<file path="src/rtl/fifo_pkg.sv">
// Shared FIFO definitions: read-mode enum and pointer/count width helpers.
package fifo_pkg;

  typedef enum logic {
    FIFO_REG  = 1'b0,
    FIFO_FWFT = 1'b1
  } fifo_mode_e;

  // Storage address width for a power-of-two depth.
  function automatic int unsigned addr_w(input int unsigned depth);
    return $clog2(depth);
  endfunction

  // Pointer and count width: address bits plus one wrap bit.
  function automatic int unsigned ptr_w(input int unsigned depth);
    return $clog2(depth) + 1;
  endfunction

endpackage

</file>
<file path="src/rtl/fifo_ctrl.sv">
// FIFO control: read/write pointers, occupancy count, status flags and
// sticky overflow/underflow error flags.
module fifo_ctrl
  import fifo_pkg::*;
#(
  parameter int unsigned DEPTH    = 8,
  parameter int unsigned AF_LEVEL = DEPTH - 2,
  parameter int unsigned AE_LEVEL = 1
) (
  input  logic                       clk,
  input  logic                       reset,
  input  logic                       write_req,
  input  logic                       read_req,
  input  logic                       clr_err,
  output logic                       wr_acc_c,
  output logic                       rd_acc_c,
  output logic [addr_w(DEPTH)-1:0]   waddr,
  output logic [addr_w(DEPTH)-1:0]   raddr,
  output logic [ptr_w(DEPTH)-1:0]    count,
  output logic                       empty,
  output logic                       full,
  output logic                       almost_empty,
  output logic                       almost_full,
  output logic                       overflow,
  output logic                       underflow
);

  localparam int unsigned AW = addr_w(DEPTH);
  localparam int unsigned PW = ptr_w(DEPTH);

  logic [PW-1:0] wptr_q, wptr_d;
  logic [PW-1:0] rptr_q, rptr_d;
  logic [PW-1:0] count_q, count_d;
  logic          empty_q, empty_d;
  logic          full_q, full_d;
  logic          ae_q, ae_d;
  logic          af_q, af_d;
  logic          ovf_q, ovf_d;
  logic          unf_q, unf_d;

  // Acceptance uses pre-edge flags; flags are recomputed from the next count.
  always_comb begin
    wr_acc_c = write_req & ~full_q;
    rd_acc_c = read_req & ~empty_q;
    wptr_d   = wptr_q;
    rptr_d   = rptr_q;
    if (wr_acc_c) wptr_d = wptr_q + PW'(1);
    if (rd_acc_c) rptr_d = rptr_q + PW'(1);
    count_d  = count_q + PW'(wr_acc_c) - PW'(rd_acc_c);
    empty_d  = (count_d == '0);
    full_d   = (count_d == PW'(DEPTH));
    ae_d     = (count_d <= PW'(AE_LEVEL));
    af_d     = (count_d >= PW'(AF_LEVEL));
    // A new error event outranks a coincident clear.
    ovf_d    = (write_req & full_q) | (ovf_q & ~clr_err);
    unf_d    = (read_req & empty_q) | (unf_q & ~clr_err);
  end

  always_ff @(posedge clk) begin
    if (reset) begin
      wptr_q  <= '0;
      rptr_q  <= '0;
      count_q <= '0;
      empty_q <= 1'b1;
      full_q  <= 1'b0;
      ae_q    <= 1'b1;
      af_q    <= 1'b0;
      ovf_q   <= 1'b0;
      unf_q   <= 1'b0;
    end else begin
      wptr_q  <= wptr_d;
      rptr_q  <= rptr_d;
      count_q <= count_d;
      empty_q <= empty_d;
      full_q  <= full_d;
      ae_q    <= ae_d;
      af_q    <= af_d;
      ovf_q   <= ovf_d;
      unf_q   <= unf_d;
    end
  end

  assign waddr        = wptr_q[AW-1:0];
  assign raddr        = rptr_q[AW-1:0];
  assign count        = count_q;
  assign empty        = empty_q;
  assign full         = full_q;
  assign almost_empty = ae_q;
  assign almost_full  = af_q;
  assign overflow     = ovf_q;
  assign underflow    = unf_q;

endmodule

</file>
<file path="src/rtl/param_fifo.sv">
// Parameterised synchronous FIFO with registered-read or first-word-fall-through
// output, full-depth capacity and sticky error flags.
module param_fifo
  import fifo_pkg::*;
#(
  parameter int unsigned DEPTH    = 8,
  parameter int unsigned DWIDTH   = 8,
  parameter int unsigned AF_LEVEL = DEPTH - 2,
  parameter int unsigned AE_LEVEL = 1,
  parameter int unsigned FWFT     = 0
) (
  input  logic                      clk,
  input  logic                      reset,
  input  logic                      writeEn,
  input  logic                      readEn,
  input  logic [DWIDTH-1:0]         dataIn,
  input  logic                      clrErr,
  output logic [DWIDTH-1:0]         dataOut,
  output logic [ptr_w(DEPTH)-1:0]   count,
  output logic                      EMPTY,
  output logic                      FULL,
  output logic                      ALMOST_EMPTY,
  output logic                      ALMOST_FULL,
  output logic                      OVERFLOW,
  output logic                      UNDERFLOW
);

  localparam int unsigned AW   = addr_w(DEPTH);
  localparam fifo_mode_e  MODE = (FWFT != 0) ? FIFO_FWFT : FIFO_REG;

  if (DEPTH < 2 || (DEPTH & (DEPTH - 1)) != 0) begin : g_depth_chk
    $error("param_fifo: DEPTH must be a power of two and at least 2");
  end

  logic          wr_acc;
  logic          rd_acc;
  logic [AW-1:0] waddr;
  logic [AW-1:0] raddr;
  logic [DWIDTH-1:0] mem_q [DEPTH];

  fifo_ctrl #(
    .DEPTH    (DEPTH),
    .AF_LEVEL (AF_LEVEL),
    .AE_LEVEL (AE_LEVEL)
  ) u_ctrl (
    .clk          (clk),
    .reset        (reset),
    .write_req    (writeEn),
    .read_req     (readEn),
    .clr_err      (clrErr),
    .wr_acc_c     (wr_acc),
    .rd_acc_c     (rd_acc),
    .waddr        (waddr),
    .raddr        (raddr),
    .count        (count),
    .empty        (EMPTY),
    .full         (FULL),
    .almost_empty (ALMOST_EMPTY),
    .almost_full  (ALMOST_FULL),
    .overflow     (OVERFLOW),
    .underflow    (UNDERFLOW)
  );

  // Storage is never reset; writes are blocked while reset is held.
  always_ff @(posedge clk) begin
    if (wr_acc && !reset) mem_q[waddr] <= dataIn;
  end

  if (MODE == FIFO_REG) begin : g_reg
    logic [DWIDTH-1:0] dout_q, dout_d;

    always_comb begin
      dout_d = dout_q;
      if (rd_acc) dout_d = mem_q[raddr];
    end

    always_ff @(posedge clk) begin
      if (reset) dout_q <= '0;
      else       dout_q <= dout_d;
    end

    assign dataOut = dout_q;
  end else begin : g_fwft
    // Head entry is visible as soon as it is written and the count updates.
    assign dataOut = mem_q[raddr];
  end

endmodule
</file>
<file path="config.mk">
export PLATFORM = asap7
export DESIGN_NAME = param_fifo
export DESIGN_NICKNAME = d
export VERILOG_FILES = /design/src/rtl/fifo_pkg.sv /design/src/rtl/fifo_ctrl.sv /design/src/rtl/param_fifo.sv
export SDC_FILE = /design/constraint.sdc
export NUM_CORES = 1
export LEC_CHECK = 0
export ABC_AREA = 1
export BUFFER_PORTS_ARGS = -buffer_cell BUFx4_ASAP7_75t_R
export CORE_ASPECT_RATIO = 1.25
export CORE_UTILIZATION = 60
export CORNER = TC
export CTS_CLUSTER_DIAMETER = 8
export DETAILED_ROUTE_END_ITERATION = 7
export GPL_TIMING_DRIVEN = 0
export PLACE_DENSITY = 0.85
export SLEW_MARGIN = 5
export SYNTH_ARGS = -nofsm -noshare
export SYNTH_HDL_FRONTEND = slang
export SYNTH_SLANG_ARGS = --single-unit
export TNS_END_PERCENT = 100
</file>
<file path="constraint.sdc">
# times in ps, capacitances in fF
create_clock -name clk -period 350 [get_ports clk]
set_input_delay 70 -clock clk [delete_from_list [all_inputs] [get_ports clk]]
set_output_delay 70 -clock clk [all_outputs]
set_load 2 [all_outputs]
</file>
<file path="asap7_excerpts/config.mk">
# From asap7/config.mk (excerpt)
# The design's config.mk overrides what is set with ?=.
export DONT_USE_CELLS          = *x1p*_ASAP7* *xp*_ASAP7*
export DONT_USE_CELLS          += SDF* ICG*
export PLACE_DENSITY ?= 0.60
export MIN_ROUTING_LAYER       ?= M2
export MIN_CLK_ROUTING_LAYER   ?= M4
export MAX_ROUTING_LAYER       ?= M7
</file>
<file path="asap7_excerpts/tech.lef">
# From asap7/lef/asap7_tech_1x_201209.lef (excerpt)
LAYER M1
  TYPE ROUTING ;
  DIRECTION VERTICAL ;
  PITCH 0.036 ;
  WIDTH 0.018 ;
END M1
LAYER M2
  TYPE ROUTING ;
  DIRECTION HORIZONTAL ;
  WIDTH 0.018 ;
  PITCH 0.045 0.036 ;
END M2
LAYER M3
  TYPE ROUTING ;
  DIRECTION VERTICAL ;
  PITCH 0.036 ;
  WIDTH 0.018 ;
END M3
LAYER M4
  TYPE ROUTING ;
  DIRECTION HORIZONTAL ;
  PITCH 0.048 ;
  WIDTH 0.024 ;
END M4
LAYER M5
  TYPE ROUTING ;
  DIRECTION VERTICAL ;
  PITCH 0.048 ;
  WIDTH 0.024 ;
END M5
LAYER M6
  TYPE ROUTING ;
  DIRECTION HORIZONTAL ;
  PITCH 0.064 ;
  WIDTH 0.032 ;
END M6
LAYER M7
  TYPE ROUTING ;
  DIRECTION VERTICAL ;
  PITCH 0.064 ;
  WIDTH 0.032 ;
  TYPE ROUTING ;
  DIRECTION VERTICAL ;
END M7
# From asap7/lef/asap7sc7p5t_28_R_1x_220121a.lef (excerpt)
SITE asap7sc7p5t
  CLASS CORE ;
  SIZE 0.054 BY 0.270 ;
END asap7sc7p5t
</file>
<file path="asap7_excerpts/setRC.tcl">
# From asap7/setRC.tcl (excerpt)
# kohm/um and fF/um, for estimates until the routed wires are extracted.
set_layer_rc -layer M2 -resistance 4.62311E-02 -capacitance 1.84542E-01
set_layer_rc -layer M3 -resistance 3.63251E-02 -capacitance 1.53955E-01
set_layer_rc -layer M4 -resistance 2.03083E-02 -capacitance 1.89434E-01
set_layer_rc -layer M5 -resistance 1.93005E-02 -capacitance 1.71593E-01
set_layer_rc -layer M6 -resistance 1.18619E-02 -capacitance 1.76146E-01
set_layer_rc -layer M7 -resistance 1.25311E-02 -capacitance 1.47030E-01
set_wire_rc -signal -resistance 3.23151E-02 -capacitance 1.73323E-01
set_wire_rc -clock -resistance 5.13971E-02 -capacitance 1.44549E-01
</file>
<file path="asap7_excerpts/cells.lib">
/* Parts of the Liberty data used for synthesis and timing (excerpt, values as in the source). It
   holds, for a selection of cell families, the type with the most total area after synthesis of run
   1. Some cells of the worst setup path after synthesis of run 1 are included. Delay tables are
   given for some arcs of that path. The other tables are samples, cut to their first index points.
   All files have the units and conditions of the first. Other cells, attributes and tables are
   omitted. */
/* asap7/lib/NLDM/asap7sc7p5t_AO_RVT_TT_nldm_211120.lib.gz */
library (asap7sc7p5t_AO_RVT_TT_nldm_211120) {
  delay_model : table_lookup;
  capacitive_load_unit (1,ff);
  leakage_power_unit : "1pW";
  time_unit : "1ps";
  voltage_unit : "1V";
  nom_temperature : 25;
  nom_voltage : 0.7;
  operating_conditions (PVT_0P7V_25C) {
    process : 1;
    temperature : 25;
    voltage : 0.7;
  }
  cell (AOI21x1_ASAP7_75t_R) {
    area : 0.11664;
    leakage_power () {
      value : 126.959;
    }
    pin (Y) {
      direction : output;
      function : "(!A1 * !B) + (!A2 * !B)";
    }
    pin (A1) {
      direction : input;
      capacitance : 1.11252;
      rise_capacitance : 1.09883;
      fall_capacitance : 1.11252;
    }
    pin (A2) {
      direction : input;
      capacitance : 0.963289;
      rise_capacitance : 0.963289;
      fall_capacitance : 0.962465;
    }
    pin (B) {
      direction : input;
      capacitance : 1.13437;
      rise_capacitance : 1.13437;
      fall_capacitance : 1.1324;
    }
  }
}
/* asap7/lib/NLDM/asap7sc7p5t_INVBUF_RVT_TT_nldm_220122.lib.gz */
library (asap7sc7p5t_INVBUF_RVT_TT_nldm_211120) {
  lu_table_template (delay_template_7x7_x1) {
    variable_1 : input_net_transition;
    variable_2 : total_output_net_capacitance;
  }
  cell (INVx1_ASAP7_75t_R) {
    area : 0.04374;
    pin (Y) {
      direction : output;
      function : "!A";
      timing () {
        related_pin : "A";
        timing_sense : negative_unate;
        timing_type : combinational;
        cell_fall (delay_template_7x7_x1) {
          index_1 ("5, 10, 20, 40, 80, 160, 320");
          index_2 ("0.72, 1.44, 2.88, 5.76, 11.52, 23.04, 46.08");
          values ( \
            "6.00518, 8.39622, 13.0781, 22.4237, 41.1426, 78.379, 153.031", \
            "7.71302, 10.1596, 14.8368, 24.1492, 42.761, 80.0613, 154.617", \
            "10.1061, 13.3743, 18.4017, 27.697, 46.399, 83.5346, 158.105", \
            "13.269, 17.8226, 24.5832, 35.049, 53.655, 90.7296, 165.181", \
            "17.3575, 23.7179, 33.1966, 47.1425, 68.0362, 105.158, 179.514", \
            "22.5185, 31.2389, 44.3655, 63.7283, 92.1292, 134.491, 208.906", \
            "28.6074, 40.4989, 58.5851, 85.3283, 124.678, 182.428, 267.697" \
          );
        }
      }
    }
    pin (A) {
      direction : input;
      capacitance : 0.619928;
      rise_capacitance : 0.619928;
      fall_capacitance : 0.619647;
    }
  }
}
/* asap7/lib/NLDM/asap7sc7p5t_OA_RVT_TT_nldm_211120.lib.gz */
library (asap7sc7p5t_OA_RVT_TT_nldm_211120) {
  cell (OA21x2_ASAP7_75t_R) {
    area : 0.10206;
    leakage_power () {
      value : 177.822;
    }
    pin (Y) {
      direction : output;
      function : "(A1 * B) + (A2 * B)";
    }
    pin (A1) {
      direction : input;
      capacitance : 0.554684;
      rise_capacitance : 0.547145;
      fall_capacitance : 0.554684;
    }
    pin (A2) {
      direction : input;
      capacitance : 0.584891;
      rise_capacitance : 0.583924;
      fall_capacitance : 0.584891;
    }
    pin (B) {
      direction : input;
      capacitance : 0.572654;
      rise_capacitance : 0.572654;
      fall_capacitance : 0.565111;
    }
  }
}
/* asap7/lib/NLDM/asap7sc7p5t_SEQ_RVT_TT_nldm_220123.lib */
library (asap7sc7p5t_SEQ_RVT_TT_nldm_220123) {
  power_lut_template (passive_power_template_7x1) {
    variable_1 : input_transition_time;
  }
  cell (DFFHQNx1_ASAP7_75t_R) {
    area : 0.2916;
    leakage_power () {
      value : 229.737;
    }
    pin (QN) {
      direction : output;
      function : "IQN";
    }
    pin (CLK) {
      direction : input;
      capacitance : 0.474736;
      rise_capacitance : 0.474467;
      fall_capacitance : 0.474736;
      internal_power () {
        when : "(!D * !QN)";
        fall_power (passive_power_template_7x1) {
          index_1 ("5, 10");
          values ( \
            "0.573837, 0.570405" \
          );
        }
      }
    }
    pin (D) {
      direction : input;
      capacitance : 0.558822;
      rise_capacitance : 0.558822;
      fall_capacitance : 0.555706;
    }
    ff (IQN,IQNN) {
      clocked_on : "CLK";
      next_state : "!D";
    }
  }
}
/* asap7/lib/NLDM/asap7sc7p5t_SIMPLE_RVT_TT_nldm_211120.lib.gz */
library (asap7sc7p5t_SIMPLE_RVT_TT_nldm_211120) {
  lu_table_template (delay_template_7x7_x1) {
    variable_1 : input_net_transition;
    variable_2 : total_output_net_capacitance;
  }
  cell (AND2x2_ASAP7_75t_R) {
    area : 0.08748;
    pin (Y) {
      direction : output;
      function : "(A * B)";
      timing () {
        related_pin : "B";
        timing_sense : positive_unate;
        timing_type : combinational;
        cell_rise (delay_template_7x7_x1) {
          index_1 ("5, 10, 20, 40, 80, 160, 320");
          index_2 ("1.44, 2.88, 5.76, 11.52, 23.04, 46.08, 92.16");
          values ( \
            "19.3874, 22.9997, 29.2926, 41.028, 63.9819, 109.645, 200.823", \
            "21.042, 24.6474, 30.9179, 42.684, 65.5665, 111.298, 202.421", \
            "24.0901, 27.6689, 33.958, 45.7099, 68.6626, 114.338, 205.529", \
            "29.1856, 32.8519, 39.2134, 50.9233, 73.883, 119.549, 210.757", \
            "35.9253, 39.6315, 46.0417, 57.8838, 80.9535, 126.654, 217.862", \
            "44.7857, 48.6958, 55.1477, 66.9493, 90.0904, 136.087, 227.247", \
            "55.5272, 59.9823, 66.7524, 78.5316, 101.355, 147.208, 238.648" \
          );
        }
      }
    }
    pin (A) {
      direction : input;
      capacitance : 0.483326;
      rise_capacitance : 0.483326;
      fall_capacitance : 0.470103;
    }
    pin (B) {
      direction : input;
      capacitance : 0.526322;
      rise_capacitance : 0.526025;
      fall_capacitance : 0.526322;
    }
  }
  cell (NAND2x1_ASAP7_75t_R) {
    area : 0.08748;
    leakage_power () {
      value : 91.2355;
    }
    pin (Y) {
      direction : output;
      function : "(!A) + (!B)";
    }
    pin (A) {
      direction : input;
      capacitance : 0.990183;
      rise_capacitance : 0.990183;
      fall_capacitance : 0.953971;
    }
    pin (B) {
      direction : input;
      capacitance : 0.990331;
      rise_capacitance : 0.988843;
      fall_capacitance : 0.990331;
    }
  }
  cell (NOR2x1_ASAP7_75t_R) {
    area : 0.08748;
    leakage_power () {
      value : 82.0628;
    }
    pin (Y) {
      direction : output;
      function : "(!A * !B)";
    }
    pin (A) {
      direction : input;
      capacitance : 1.00136;
      rise_capacitance : 0.963743;
      fall_capacitance : 1.00136;
    }
    pin (B) {
      direction : input;
      capacitance : 1.01718;
      rise_capacitance : 1.01718;
      fall_capacitance : 1.01471;
    }
  }
}
</file>
# Word-level counts from Yosys, hierarchy flattened
# Memory sizes are Yosys's and may differ from the RTL's. A register that Yosys moved wholly into a read port is not among the register bits.
# Index checks and enable logic that the tools add are counted.
# totals
regBits	18
latchBits	0
ramBits	64
mem_bits_ro	0
out_inout_bits	18
n_memories	1
# mem_list
name	depth	width	read_ports	rd_ports_with_merged_regs	write_ports	line	source
mem_q	8	8	1	1	1	param_fifo.sv:39	logic [DWIDTH-1:0] mem_q [DEPTH];
# op_classes
add_sub_neg	4
mul	0
div	0
n_lt_le_gt_ge	2
n_eq_ne	1
shift	0
n_mux	2
bitwise	11
n_reduce_logical	3
# op_table
op	count
adder 4 x 1 -> 4 bit (second input constant)	2
bitwise AND 1 bit	6
adder 4 x 1 -> 4 bit	1
== test 4 bit (second input constant)	1
>= comparator 4 x 3 -> 1 bit (second input constant)	1
<= comparator 4 x 1 -> 1 bit (second input constant)	1
zero test 4 bit	1
subtractor 4 x 1 -> 4 bit	1
NOT 1 bit	3
2-to-1 mux 1 bit	2
bitwise OR 1 bit	2
logical AND 1 bit	1
zero test 1 bit	1

# Longest topological paths before layout
# Gate-level depths: netlist of run 1.
# depth
word_depth	5
depth_mapped	10
mapped_depth_nobuf	9

# Cells and area by module
# From an unflattened synthesis of run 1, not the netlist that was laid out.
# unflattened
cells_unflattened	492
area_unflattened_um2	63.919
# by_module_without_submodules
mod	instances	cells_each	area_each_um2	seq_area_each_um2
param_fifo	1	385	51.176	20.995
fifo_ctrl	1	107	12.743	4.666

# Worst setup path after synthesis of run 1
# No wires, ideal clock.
# synth_timing
path_kind	input-to-reg
from	input port readEn
to	register u_ctrl.full_q (netlist: u_ctrl.full)
arrival_time_ps	297.0
t_required_ps	328.4
path_slack_ps	31.4
stages	9
path_buffers	1
path_cell_list	AND2x2 > BUFx6f > NAND2x2 > AOI21x1 > FAx1 > INVx1 > AOI21x1 > OAI21x1 > NOR3x1
# synth_via
elab_chain_cells	3
# synth_lines
element	line	source
start, declared	param_fifo.sv:15	input logic readEn,
bitwise AND 1 bit	fifo_ctrl.sv:44	rd_acc_c = read_req & ~empty_q;
subtractor 4 x 1 -> 4 bit	fifo_ctrl.sv:49	count_d = count_q + PW'(wr_acc_c) - PW'(rd_acc_c);
== test 4 bit	fifo_ctrl.sv:51	full_d = (count_d == PW'(DEPTH));
end signal, assigned	fifo_ctrl.sv:75	full_q <= full_d;
end, declared	fifo_ctrl.sv:35	logic full_q, full_d;
# Every way passes these cells.
# A chain may end at the register's enable or synchronous reset.

# Worst setup path in the final report of run 1
# layout_timing
from	register u_ctrl.empty_q (netlist: u_ctrl.empty)
to	register u_ctrl.full_q (netlist: u_ctrl.full)
# layout_via
elab_chain_cells	4
# layout_lines
element	line	source
start, declared	fifo_ctrl.sv:34	logic empty_q, empty_d;
start signal, assigned	fifo_ctrl.sv:74	empty_q <= empty_d;
NOT 1 bit	fifo_ctrl.sv:44	
bitwise AND 1 bit	fifo_ctrl.sv:44	
subtractor 4 x 1 -> 4 bit	fifo_ctrl.sv:49	
== test 4 bit	fifo_ctrl.sv:51	
# Every way passes these cells.

# Cells and area after synthesis of run 1, for the excerpt's cell types
# synth_cell_usage
cell	count	total_area_um2
DFFHQNx1	88	25.661
NOR2x1	94	8.223
OA21x2	59	6.022
NAND2x1	65	5.686
AOI21x1	27	3.149
INVx1	39	1.706
AND2x2	6	0.525
other types (21)	119	14.055
total	497	65.027

# Worst setup path after synthesis of run 1, arc by arc
# No wires, ideal clock.
# synth_launch
path_kind	input-to-reg
input_arrival_ps	70.0
# synth_path_arcs
cell	pins	edges	input_slew_ps	fanout	output_load_fF	arc_delay_ps
AND2x2	B->Y	rise->rise	0.0	1	1.20	17.1
BUFx6f	A->Y	rise->rise	11.2	9	9.70	22.2
NAND2x2	B->Y	rise->fall	18.5	3	4.12	14.8
AOI21x1	A1->Y	fall->rise	21.2	3	3.83	26.3
FAx1	CI->SN	rise->rise	45.7	3	2.13	71.7
INVx1	A->Y	rise->fall	72.0	1	1.13	20.0
AOI21x1	B->Y	fall->rise	22.9	2	1.87	20.4
OAI21x1	B->Y	rise->fall	25.8	2	2.38	19.4
NOR3x1	B->Y	fall->rise	24.1	1	0.56	15.1
# synth_path_end
arrival_time_ps	297.0
t_required_ps	328.4
path_slack_ps	31.4

==> results of run 1 <==
## routing by layer
metal,GRT usage,vias up,routed length (um)
M4,0.0200,23,95
M1,-,1674,-
M6,0,0,0
M2,0.214,2195,419
M3,0.200,193,584
M7,0,-,0
M5,0.0278,2,23
## flip-flops by register name (all words and copies together), names as in the netlist
signal,cells
u_ctrl.empty,1
u_ctrl.almost_empty,1
u_ctrl.rptr_q,3
u_ctrl.almost_full,1
u_ctrl.overflow,1
u_ctrl.underflow,1
u_ctrl.full,1
u_ctrl.wptr_q,3
u_ctrl.count,4
dataOut,8
mem_q,64
## what timing repair did
item / CTS / global route
endpoints found under the setup margin: 0 / 2
gates resized for setup: 0 / 0
setup buffers: 0 / 2
endpoints found under the hold margin: 0 / 0
## cells in the final DEF (no fill, tap or decap), types with 8 or more instances in the layout
| cell | count |
|---|---|
| NOR2x1 | 94 |
| NAND2x1 | 65 |
| NAND2x2 | 8 |
| BUFx2 | 8 |
| BUFx4 | 39 |
| AOI21x1 | 27 |
| DFFHQNx1 | 88 |
| AO21x1 | 11 |
| BUFx3 | 9 |
| INVx1 | 39 |
| OAI21x1 | 47 |
| OA21x2 | 59 |
## layout make-up
class	instances	area (um2)
buffer	27	3.19
clock buffer	13	1.47
clock inverter	3	0.262
fill	577	32.4
inverter	41	1.82
multi-input combinational	341	34.4
sequential	88	25.7
tap	84	2.45
timing repair buffer	31	3.13
## report_power, final
part / switching (mW) / total (mW) / internal [mW]
combinational: 0.151 / 0.292 / 0.141
sequential: 0.0416 / 0.428 / 0.386
clock: 0.102 / 0.181 / 0.0782
total: 0.295 / 0.900 / 0.606
## worst min path at each step
stage	startpoint	end	slack, ps	depth (start not counted)
final	reset	u_ctrl.count[0]	31	2
after CTS	reset	u_ctrl.count[0]	30	2
after global routing	reset	u_ctrl.count[0]	29	2
after detailed placement	mem_q[7][6]	mem_q[7][6]	66	2
after global placement	mem_q[7][5]	mem_q[7][5]	66	2
after floorplan	mem_q[7][5]	mem_q[7][5]	65	2
## through the flow
stage | instance area (um2) | setup TNS (ps) | power [mW] | util | setup WS [ps]
finish | 72.3 | 0 | 0.900 | 0.691 | 27.1
global route | 72.3 | 0 | 0.929 | 0.691 | 13.2
CTS | 72.2 | 0 | 0.898 | 0.689 | 12.2
detailed placement | 70.4 | -44.1 | 0.729 | 0.673 | -19.0
global placement | 70.4 | -23.5 | 0.725 | 0.673 | -12.2
floorplan | 65.0 | 0 | 0.677 | - | 31.4
## kinds of logic (layout without fill, tap and decap cells)
logic type,count (synthesis),in the layout,synth area share
simple gates,191,191,0.274
flops,88,88,0.395
fa+ha+maj,1,1,0.00314
xor+xnor,2,2,0.00493
compound gates,147,147,0.246
buf+inv,68,115,0.0771
==> summary.txt, run 1 <==
Status
  – Status: finished, final reports clean

Power
  – Pleak: 66.9 nW
  – Pwr Density: 12400 nW/um2
  – Worst VDD drop: 5980 uV

Detailed routing
  – DRT Pass-1 Iters: 3
  – Routed WL: 1.12 mm
  – DRT iter0 DRCs: 94
  – Drt drc: 0
  – Vias per cell: 6.51
  – Detail Route Antenna Nets: 0
  – Wire length per cell: 1.79 um
  – Routed vias: 4087

Setup path
  – Worst setup path startpoint: u_ctrl.empty
  – Critical path data arrival time: 373 ps
  – Worst path depth: 10
  – Max stage delay on crit path: 63 ps
  – Crit path buf inv count: 3
  – CP most frequent cell: AOI21x1
  – Crit end category: flip-flop
  – Worst path required time: 401 ps
  – Reg2reg end: u_ctrl.full
  – Critical path class: reg2reg
  – CP cell instances: AND2x2 -> BUFx6f -> NAND2x2 -> AOI21x1 -> FAx1 -> BUFx3 -> INVx1 -> AOI21x1 -> OAI21x1 -> NOR3x1
  – CP top delay family: compound AO/OA/AOI/OAI gates
  – R2R setup slack: 27 ps
  – Slowest cell on crit path: DFFHQNx1
  – CP Max Fanout: 9
  – FF-to-FF Start: u_ctrl.empty
  – Reg2Reg Depth: 10
  – Setup crit start kind: flip-flop
  – Worst setup path endpoint: u_ctrl.full

Global route
  – Global route overflow: 0
  – GRT Util Overall: 0.0952
  – Largest net degree at the start of global routing: 15
  – Vias in the first global route: 3815
  – First-pass GRT wire length: 1.82 mm

Yosys
  – Synth area leader: DFFHQNx1
  – Post-synthesis instance area: 65.0 um2
  – Synth area leaders: DFFHQNx1 (39%), NOR2x1 (13%), OA21x2 (9.3%)
  – Post-synth top cells: NOR2x1 (94), DFFHQNx1 (88), NAND2x1 (65)
  – Sequential share of the synthesized area: 0.395
  – Syn Area/Cell: 0.131 um2
  – Top_reg_cell synth: DFFHQNx1
  – Syn_nets: 511
  – Count leader, synth: NOR2x1
  – Flops & latches, synth: 88
  – FFs w/ async S/R, synth: 0
  – Synth Instances: 497
  – Yosys cell types: 28
  – Top-area cell type share of the netlist area: 0.395
  – Synth Warn #: 1

Final layout
  – Non-filler cells, final: 628
  – Final #Nets: 553
  – Share of cells above drive strength 1: 0.290
  – Area grow syn2layout: 11.3%
  – Ant. Diodes: 0

CTS
  – Sink Count: 88
  – Latest clock arrival within the worst-skew pair: 65 ps
  – CTS tree: done
  – CTS Buf Count: 9
  – Max clock buf depth: 2
  – Clock transition at path regs: 27 ps
  – CTS H-tree lvls: 3
  – Root Driver: BUFx4
  – Hold_buf cts: 0

Die
  – Die Wd: 11.3 um
  – IO Pins: 31
  – Core Area: 105 um2
  – Std-Cell Rows: 42
  – Die Ht: 13.6 um
  – Die area: 154 um2
  – Starting density of the core: 0.621

STA
  – Measured slew at the worst slew-check pin: 103 ps
  – Final setup fails: 0
  – Unrepaired setup endpoints after global routing: false
  – Fmax: 3.10 GHz
  – Min Tclk post-route: 323 ps
  – Worst hold slack: 31.3 ps
  – Final period util: 0.923
  – Fin. max-slew vios: 0
  – Final hold viol count: 0
  – Final worst clock skew: 4.14 ps
  – Worst slew margin: 0.679

Placement
  – Placer Congestion: 0.571
  – Post-Place Cells: 610
  – IO Port Bufs: 29
  – Hpwl dp: 833 um

Hold path
  – Hold WC Path Type: in2reg

Job
  – Max-cap violation count: 0
Note: power is estimated with default switching activity, not from simulation.
==> run 2, diff against run 1 <==
--- a/config.mk
+++ b/config.mk
@@ -8,12 +8,12 @@
 export ABC_AREA = 1
 export BUFFER_PORTS_ARGS = -buffer_cell BUFx4_ASAP7_75t_R
 export CORE_ASPECT_RATIO = 1.25
-export CORE_UTILIZATION = 60
+export CORE_UTILIZATION = 61
 export CORNER = TC
 export CTS_CLUSTER_DIAMETER = 8
 export DETAILED_ROUTE_END_ITERATION = 7
 export GPL_TIMING_DRIVEN = 0
-export PLACE_DENSITY = 0.85
+export PLACE_DENSITY = 0.86
 export SLEW_MARGIN = 5
 export SYNTH_ARGS = -nofsm -noshare
 export SYNTH_HDL_FRONTEND = slang
==> run 2 against run 1 <==
Hold slack worse by 2.2 ps. Non-clock buffer count is 2 lower. Clock power increased by 6%. Largest cell class unchanged. Wire length is 0.27% lower. Critical endpoint unchanged. Power is 0.76% higher. Die area down 1.4%. Global-route usage up 0.22 points. Critical path depth fell by 1.
==> summary.txt, run 2 (synthesized netlist as in run 1, its figures left out) <==
Setup path
  – Max stage delay on crit path: 76 ps (+13 ps)
  – CP cell instances: AND2x2 -> BUFx6f -> NAND2x2 -> AOI21x1 -> FAx1 -> INVx1 -> AOI21x1 -> OAI21x1 -> NOR3x1
  – CP Max Fanout: 9 (unchanged)
  – Critical path class: reg2reg
  – Critical path data arrival time: 389 ps (+16 ps)
  – Crit path buf inv count: 2 (-1)
  – Reg2Reg Depth: 9 (-1)
  – CP most frequent cell: AOI21x1
  – Crit end category: flip-flop
  – Worst path depth: 9 (-1)
  – Worst path required time: 401 ps (about the same)
  – Setup crit start kind: flip-flop
  – CP top delay family: adder cells
  – Slowest cell on crit path: FAx1

Global route
  – GRT Util Overall: 0.0974 (+0.00221)
  – Vias in the first global route: 3884 (+1.8%)
  – Largest net degree at the start of global routing: 14 (-1)
  – First-pass GRT wire length: 1.84 mm (+0.82%)
  – Global route overflow: 0 (unchanged)

Final layout
  – Filler cells: 562 (-2.6%)
  – Share of cells above drive strength 1: 0.288 (-0.00262)
  – Largest Register: mem_q
  – Commonest non-fill, non-tap cell in the layout: NOR2x1
  – Most frequent cells in the layout: NOR2x1 (94), DFFHQNx1 (88), NAND2x1 (65)
  – Final #Nets: 551 (-0.36%)
  – Ant. Diodes: 0 (unchanged)
  – Area grow syn2layout: 11.2% (about the same)
  – Non-filler cells, final: 626 (-0.32%)
  – Largest register FFs: 64 (unchanged)
  – Core Util, Final: 0.695 (+0.00378)

Power
  – Part of the power in registers: 0.472 (-0.003)
  – Pwr Density: 12500 nW/um2 (+0.80%)
  – Sw Ratio: 0.318 (-0.00895)
  – Worst VDD drop: 5070 uV (-15%)
  – Clock Power Share: 0.212 (+0.011)
  – Pwr Total: 0.907 mW (+0.76%)
  – Power Internal: 0.618 mW (+2.1%)
  – Pleak: 66.9 nW (about the same)
  – Switching pwr: 0.289 mW (-2.0%)
  – Gate power share: 0.316 (-0.009)

Detailed routing
  – Detail Route Antenna Nets: 0 (unchanged)
  – Wire length per cell: 1.79 um (about the same)
  – Routed WL: 1.12 mm (-0.27%)
  – DRT iter0 DRCs: 64 (-32%)
  – Vias per cell: 6.55 (+0.64%)
  – Routed length on M3: 582 um (-0.34%)
  – Wire length on M2: 425 um (+1.4%)
  – Drt drc: 0 (unchanged)
  – Routed vias: 4100 (+0.32%)
  – M4 wire length: 90 um (-5.3%)
  – DRT Pass-1 Iters: 3 (unchanged)

Placement
  – Post-Place Cells: 610 (unchanged)
  – Hpwl dp: 848 um (+1.9%)
  – Placer Congestion: 0.564 (-1.1%)
  – IO Port Bufs: 29 (unchanged)
  – Post-place setup slack: -14.4 ps (+4.63 ps)

Hold path
  – Hold depth: 2 (unchanged)
  – Hold WC Path Type: in2reg

Die
  – Die Ht: 13.5 um (-0.70%)
  – Core Area: 104 um2 (-0.59%)
  – IO Pins: 31 (unchanged)
  – Die Wd: 11.2 um (-0.68%)
  – Std-Cell Rows: 42 (unchanged)
  – Starting density of the core: 0.625 (+0.00366)
  – Die area: 152 um2 (-1.4%)

Status
  – Status: finished, final reports clean

STA
  – Final setup fails: 0 (unchanged)
  – Fin. max-slew vios: 0 (unchanged)
  – Fmax: 2.96 GHz (-4.4%)
  – Final hold viol count: 0 (unchanged)
  – Measured slew at the worst slew-check pin: 95.7 ps (-7.20 ps)
  – Setup ws final: 12.2 ps (-14.9 ps)
  – Min Tclk post-route: 338 ps (+14.9 ps)
  – Worst slew margin: 0.701 (+0.0225)
  – Setup TNS: 0 ps (unchanged)
  – Final period util: 0.965 (+0.0426)
  – Unrepaired setup endpoints after global routing: false
  – Final worst clock skew: 3.92 ps (-0.216 ps)

CTS
  – CTS Buf Count: 9 (unchanged)
  – CTS resizes: 0 (unchanged)
  – Root Driver: BUFx4
  – Max clock buf depth: 2 (unchanged)
  – Sink Count: 88 (unchanged)
  – Clock transition at path regs: 26 ps (about the same)
  – Hold_buf cts: 0 (unchanged)
  – Post-CTS setup buffers: 0 (unchanged)
  – CTS H-tree lvls: 3 (unchanged)
  – Latest clock arrival within the worst-skew pair: 66 ps (about the same)
  – CTS tree: done

Job
  – Max-cap violation count: 0 (unchanged)
[run 2: final timing paths]
path / start / end / slack (ps)
setup / recovery: u_ctrl.empty / u_ctrl.full / 12
hold / removal: reset / u_ctrl.count[0] / 29
setup reg to reg: u_ctrl.empty / u_ctrl.full / 12
hold reg to reg: mem_q[7][1] / mem_q[7][1] / 66
[run 2: per-stage QoR]
stage	hold slack, ps	cell area, um2
3_3_place_gp	66.5	70.4
5_1_grt	27.0	72.3
2_1_floorplan	64.8	65.0
3_5_place_dp	66.3	70.4
4_1_cts	29.1	72.3
6_report	29.0	72.3
[run 2: layout make-up]
class | count | area (um2) | share of cell area
multi-input cells | 341 | 34.4 | 0.475
inverters | 41 | 1.82 | 0.0252
repair buffers | 29 | 2.96 | 0.0409
clock inverters | 1 | 0.0729 | 0.00101
flip-flops and latches | 88 | 25.7 | 0.355
well taps | 84 | 2.45 | 0.0339
clock buffers | 15 | 1.81 | 0.0250
plain buffers | 27 | 3.19 | 0.0442
[run 2: power by group through the flow]
stage / logic, mW / clock network [mW] / registers (mW)
floorplan: 0.240 / 0 / 0.437
CTS: 0.288 / 0.193 / 0.429
finish: 0.287 / 0.192 / 0.428
global placement: 0.283 / 0 / 0.441
detailed placement: 0.287 / 0 / 0.441
global route: 0.301 / 0.202 / 0.432
[run 2: metal layers]
metal,track usage,vias up,part of all wire
M1,-,1670,-
M2,0.215,2232,0.38
M3,0.206,169,0.52
M4,0.0242,29,0.080
M5,0.0274,0,0.021
M6,0,0,0
M7,0,-,0
==> run 3, diff against run 2 <==
--- a/config.mk
+++ b/config.mk
@@ -8,6 +8,7 @@
 export ABC_AREA = 1
 export BUFFER_PORTS_ARGS = -buffer_cell BUFx4_ASAP7_75t_R
 export CORE_ASPECT_RATIO = 1.25
+export CORE_MARGIN = 1
 export CORE_UTILIZATION = 61
 export CORNER = TC
 export CTS_CLUSTER_DIAMETER = 8
==> constraint.sdc (replaced) <==
# times in ps, capacitances in fF
create_clock -name clk -period 350 [get_ports clk]
set_input_delay 105 -clock clk [delete_from_list [all_inputs] [get_ports clk]]
set_output_delay 105 -clock clk [all_outputs]
set_load 2 [all_outputs]
==> run 3 against run 2 <==
Cell area up 1.1%. Core utilization rose by 0.80 points. Flip-flop and latch count is the same. Fmax grew 1.8%. Combinational power barely moved. Hold slack better by 35 ps. Cell count is the same. Sequential share of layout area down 0.40 points. Via count fell by 0.24%. Clock power rose by 31%. Critical endpoint unchanged. Largest power group unchanged.
==> summary.txt, run 3 (synthesized netlist as in run 1, its figures left out) <==
Status
  – Status: finished, final reports clean

Global route
  – Routing usage on M3: 0.207 (+0.00102)
  – Global route overflow: 0 (unchanged)
  – Vias in the first global route: 3983 (+2.5%)
  – GRT Util Overall: 0.0977 (+0.000332)
  – First-pass GRT wire length: 1.85 mm (+1.0%)
  – Busiest layer in global routing: M2
  – Largest net degree at the start of global routing: 17 (+3)
  – GR Util M4: 0.0229 (-0.00135)
  – GR Util M2: 0.213 (-0.00163)

Placement
  – Hpwl dp: 852 um (+0.45%)
  – IO Port Bufs: 29 (unchanged)
  – Cell Area, Placed: 70.5 um2 (about the same)
  – Placer Congestion: 0.565 (+0.18%)

Die
  – IO Pins: 31 (unchanged)
  – Starting density of the core: 0.625 (unchanged)
  – Die Wd: 11.2 um (unchanged)
  – Die area: 152 um2 (unchanged)
  – Die Ht: 13.5 um (unchanged)
  – Core Area: 104 um2 (unchanged)
  – Std-Cell Rows: 42 (unchanged)

Final layout
  – Filler cells: 544 (-3.2%)
  – Largest register FFs: 64 (unchanged)
  – Most frequent cells in the layout: NOR2x1 (94), DFFHQNx1 (88), NAND2x1 (65)
  – Commonest non-fill, non-tap cell in the layout: NOR2x1
  – Reg area: 25.7 um2 (unchanged)
  – Largest Register: mem_q
  – Area grow syn2layout: 12.5%
  – Ant. Diodes: 0 (unchanged)
  – Share of cells above drive strength 1: 0.288 (unchanged)
  – Area of the multi-input gates: 34.4 um2 (+0.17%)
  – Final #Nets: 551 (unchanged)
  – Finished layout cell area: 73.1 um2 (+1.1%)

Setup path
  – Critical path data arrival time: 385 ps (-4 ps)
  – R2R setup slack: 18 ps (+6 ps)
  – Max stage delay on crit path: 74 ps (-3 ps)
  – CP cell instances: NAND2x1 -> NAND2x1 -> AOI21x1 -> FAx1 -> INVx1 -> AOI21x1 -> OAI21x1 -> NOR3x1
  – Worst path required time: 403 ps (+2 ps)
  – Setup crit start kind: flip-flop
  – CP top delay family: simple AND/OR/NAND/NOR gates
  – Worst path depth: 8 (-1)
  – Slowest cell on crit path: FAx1
  – Worst setup path endpoint: u_ctrl.full
  – Critical path class: reg2reg
  – Worst setup path startpoint: u_ctrl.empty
  – Crit path buf inv count: 1 (-1)
  – Reg2reg end: u_ctrl.full
  – FF-to-FF Start: u_ctrl.empty
  – Reg2Reg Depth: 8 (-1)
  – CP Max Fanout: 6 (-3)
  – Crit end category: flip-flop

STA
  – Min Tclk post-route: 332 ps (-6.04 ps)
  – Fmax: 3.01 GHz (+1.8%)
  – Setup TNS: 0 ps (unchanged)
  – Fin. max-slew vios: 0 (unchanged)
  – Unrepaired setup endpoints after global routing: false
  – Final hold viol count: 0 (unchanged)
  – Final setup fails: 0 (unchanged)
  – Measured slew at the worst slew-check pin: 98.0 ps (+2.32 ps)
  – Worst slew margin: 0.694 (-0.00723)
  – Final period util: 0.948 (-0.0173)
  – Final worst clock skew: 4.45 ps (+0.529 ps)
  – Worst hold slack: 64.1 ps (+35.1 ps)

CTS
  – Hold_buf cts: 0 (unchanged)
  – CTS resizes: 0 (unchanged)
  – Clock transition at path regs: 29 ps (+3 ps)
  – Post-CTS setup buffers: 0 (unchanged)
  – Latest clock arrival within the worst-skew pair: 66 ps (about the same)
  – Sink Count: 88 (unchanged)
  – CTS tree: done
  – CTS H-tree lvls: 3 (unchanged)
  – Root Driver: BUFx4
  – Max clock buf depth: 2 (unchanged)
  – CTS Buf Count: 9 (unchanged)

Power
  – Worst VDD drop: 5320 uV (+5.0%)
  – Pleak: 68.4 nW (+2.2%)
  – Power Internal: 0.663 mW (+7.2%)
  – Pwr Density: 13200 nW/um2 (+5.4%)
  – Switching pwr: 0.304 mW (+5.4%)
  – Part of the power in registers: 0.442 (-0.030)
  – Gate power share: 0.298 (-0.018)
  – Clock Power Share: 0.261 (+0.049)
  – Sw Ratio: 0.315 (-0.00364)

Hold path
  – Hold WC Path Type: in2reg

Detailed routing
  – Vias per cell: 6.53 (-0.24%)
  – Detail Route Antenna Nets: 0 (unchanged)
  – Drt drc: 0 (unchanged)
  – Routed WL: 1.13 mm (+1.2%)
  – DRT Pass-1 Iters: 3 (unchanged)
  – Wire length per cell: 1.81 um (+1.2%)
  – Routed vias: 4090 (-0.24%)
  – DRT iter0 DRCs: 56 (-13%)

Job
  – Max-cap violation count: 0 (unchanged)
## run 3: changes by cell type in the layout (fill, tap and decap cells not counted), sizes merged
cell,change
BUF,-3
INV,+3
## run 3: worst min-delay path by stage
stage                 from              end  slack, ps  cells past startpoint
5_1_grt              reset  u_ctrl.count[0]         61                      2
3_3_place_gp   mem_q[7][1]      mem_q[7][1]         67                      2
4_1_cts              reset  u_ctrl.count[0]         63                      2
3_5_place_dp   mem_q[7][5]      mem_q[7][5]         66                      2
2_1_floorplan  mem_q[7][5]      mem_q[7][5]         65                      2
6_report             reset  u_ctrl.count[0]         64                      2
## run 3: layout make-up
| cell class | instances | share of cell area |
|---|---|---|
| multi-input combinational | 341 | 0.470 |
| sequential | 88 | 0.351 |
| buffer | 27 | 0.0437 |
| timing repair buffer | 29 | 0.0405 |
| tap | 84 | 0.0335 |
| clock buffer | 12 | 0.0305 |
| inverter | 41 | 0.0249 |
| clock inverter | 4 | 0.00578 |
## run 3: power by group through the flow
stage               combinational (mW)  sequential, mW  clock, mW
floorplan                        0.240           0.437          0
global placement                 0.285           0.440          0
detailed placement               0.289           0.441          0
CTS                              0.290           0.428      0.253
global route                     0.303           0.431      0.261
finish                           0.288           0.427      0.252
## run 3: metal layers
metal	wire, um	part of all wire
M2	430	0.38
M3	587	0.52
M4	86	0.076
M5	29	0.026
M6	0	0
M7	0	0
## run 3: through the flow
stage                     cells  power (mW)   util  setup slack [ps]
after floorplan             497       0.678      -              1.41
after global placement      610       0.725  0.677             -43.5
after detailed placement    610       0.729  0.677             -46.7
after CTS                   626       0.970  0.703              14.7
after global routing        626       0.995  0.703              3.43
final                       626       0.967  0.703              18.2
## run 3: worst register-to-register path, stage delays in order (launching register included)
cell and delay, ps:
DFFHQNx1 65, NAND2x1 44, NAND2x1 23, AOI21x1 29, FAx1 74, INVx1 22, AOI21x1 24, OAI21x1 22
NOR3x1 16
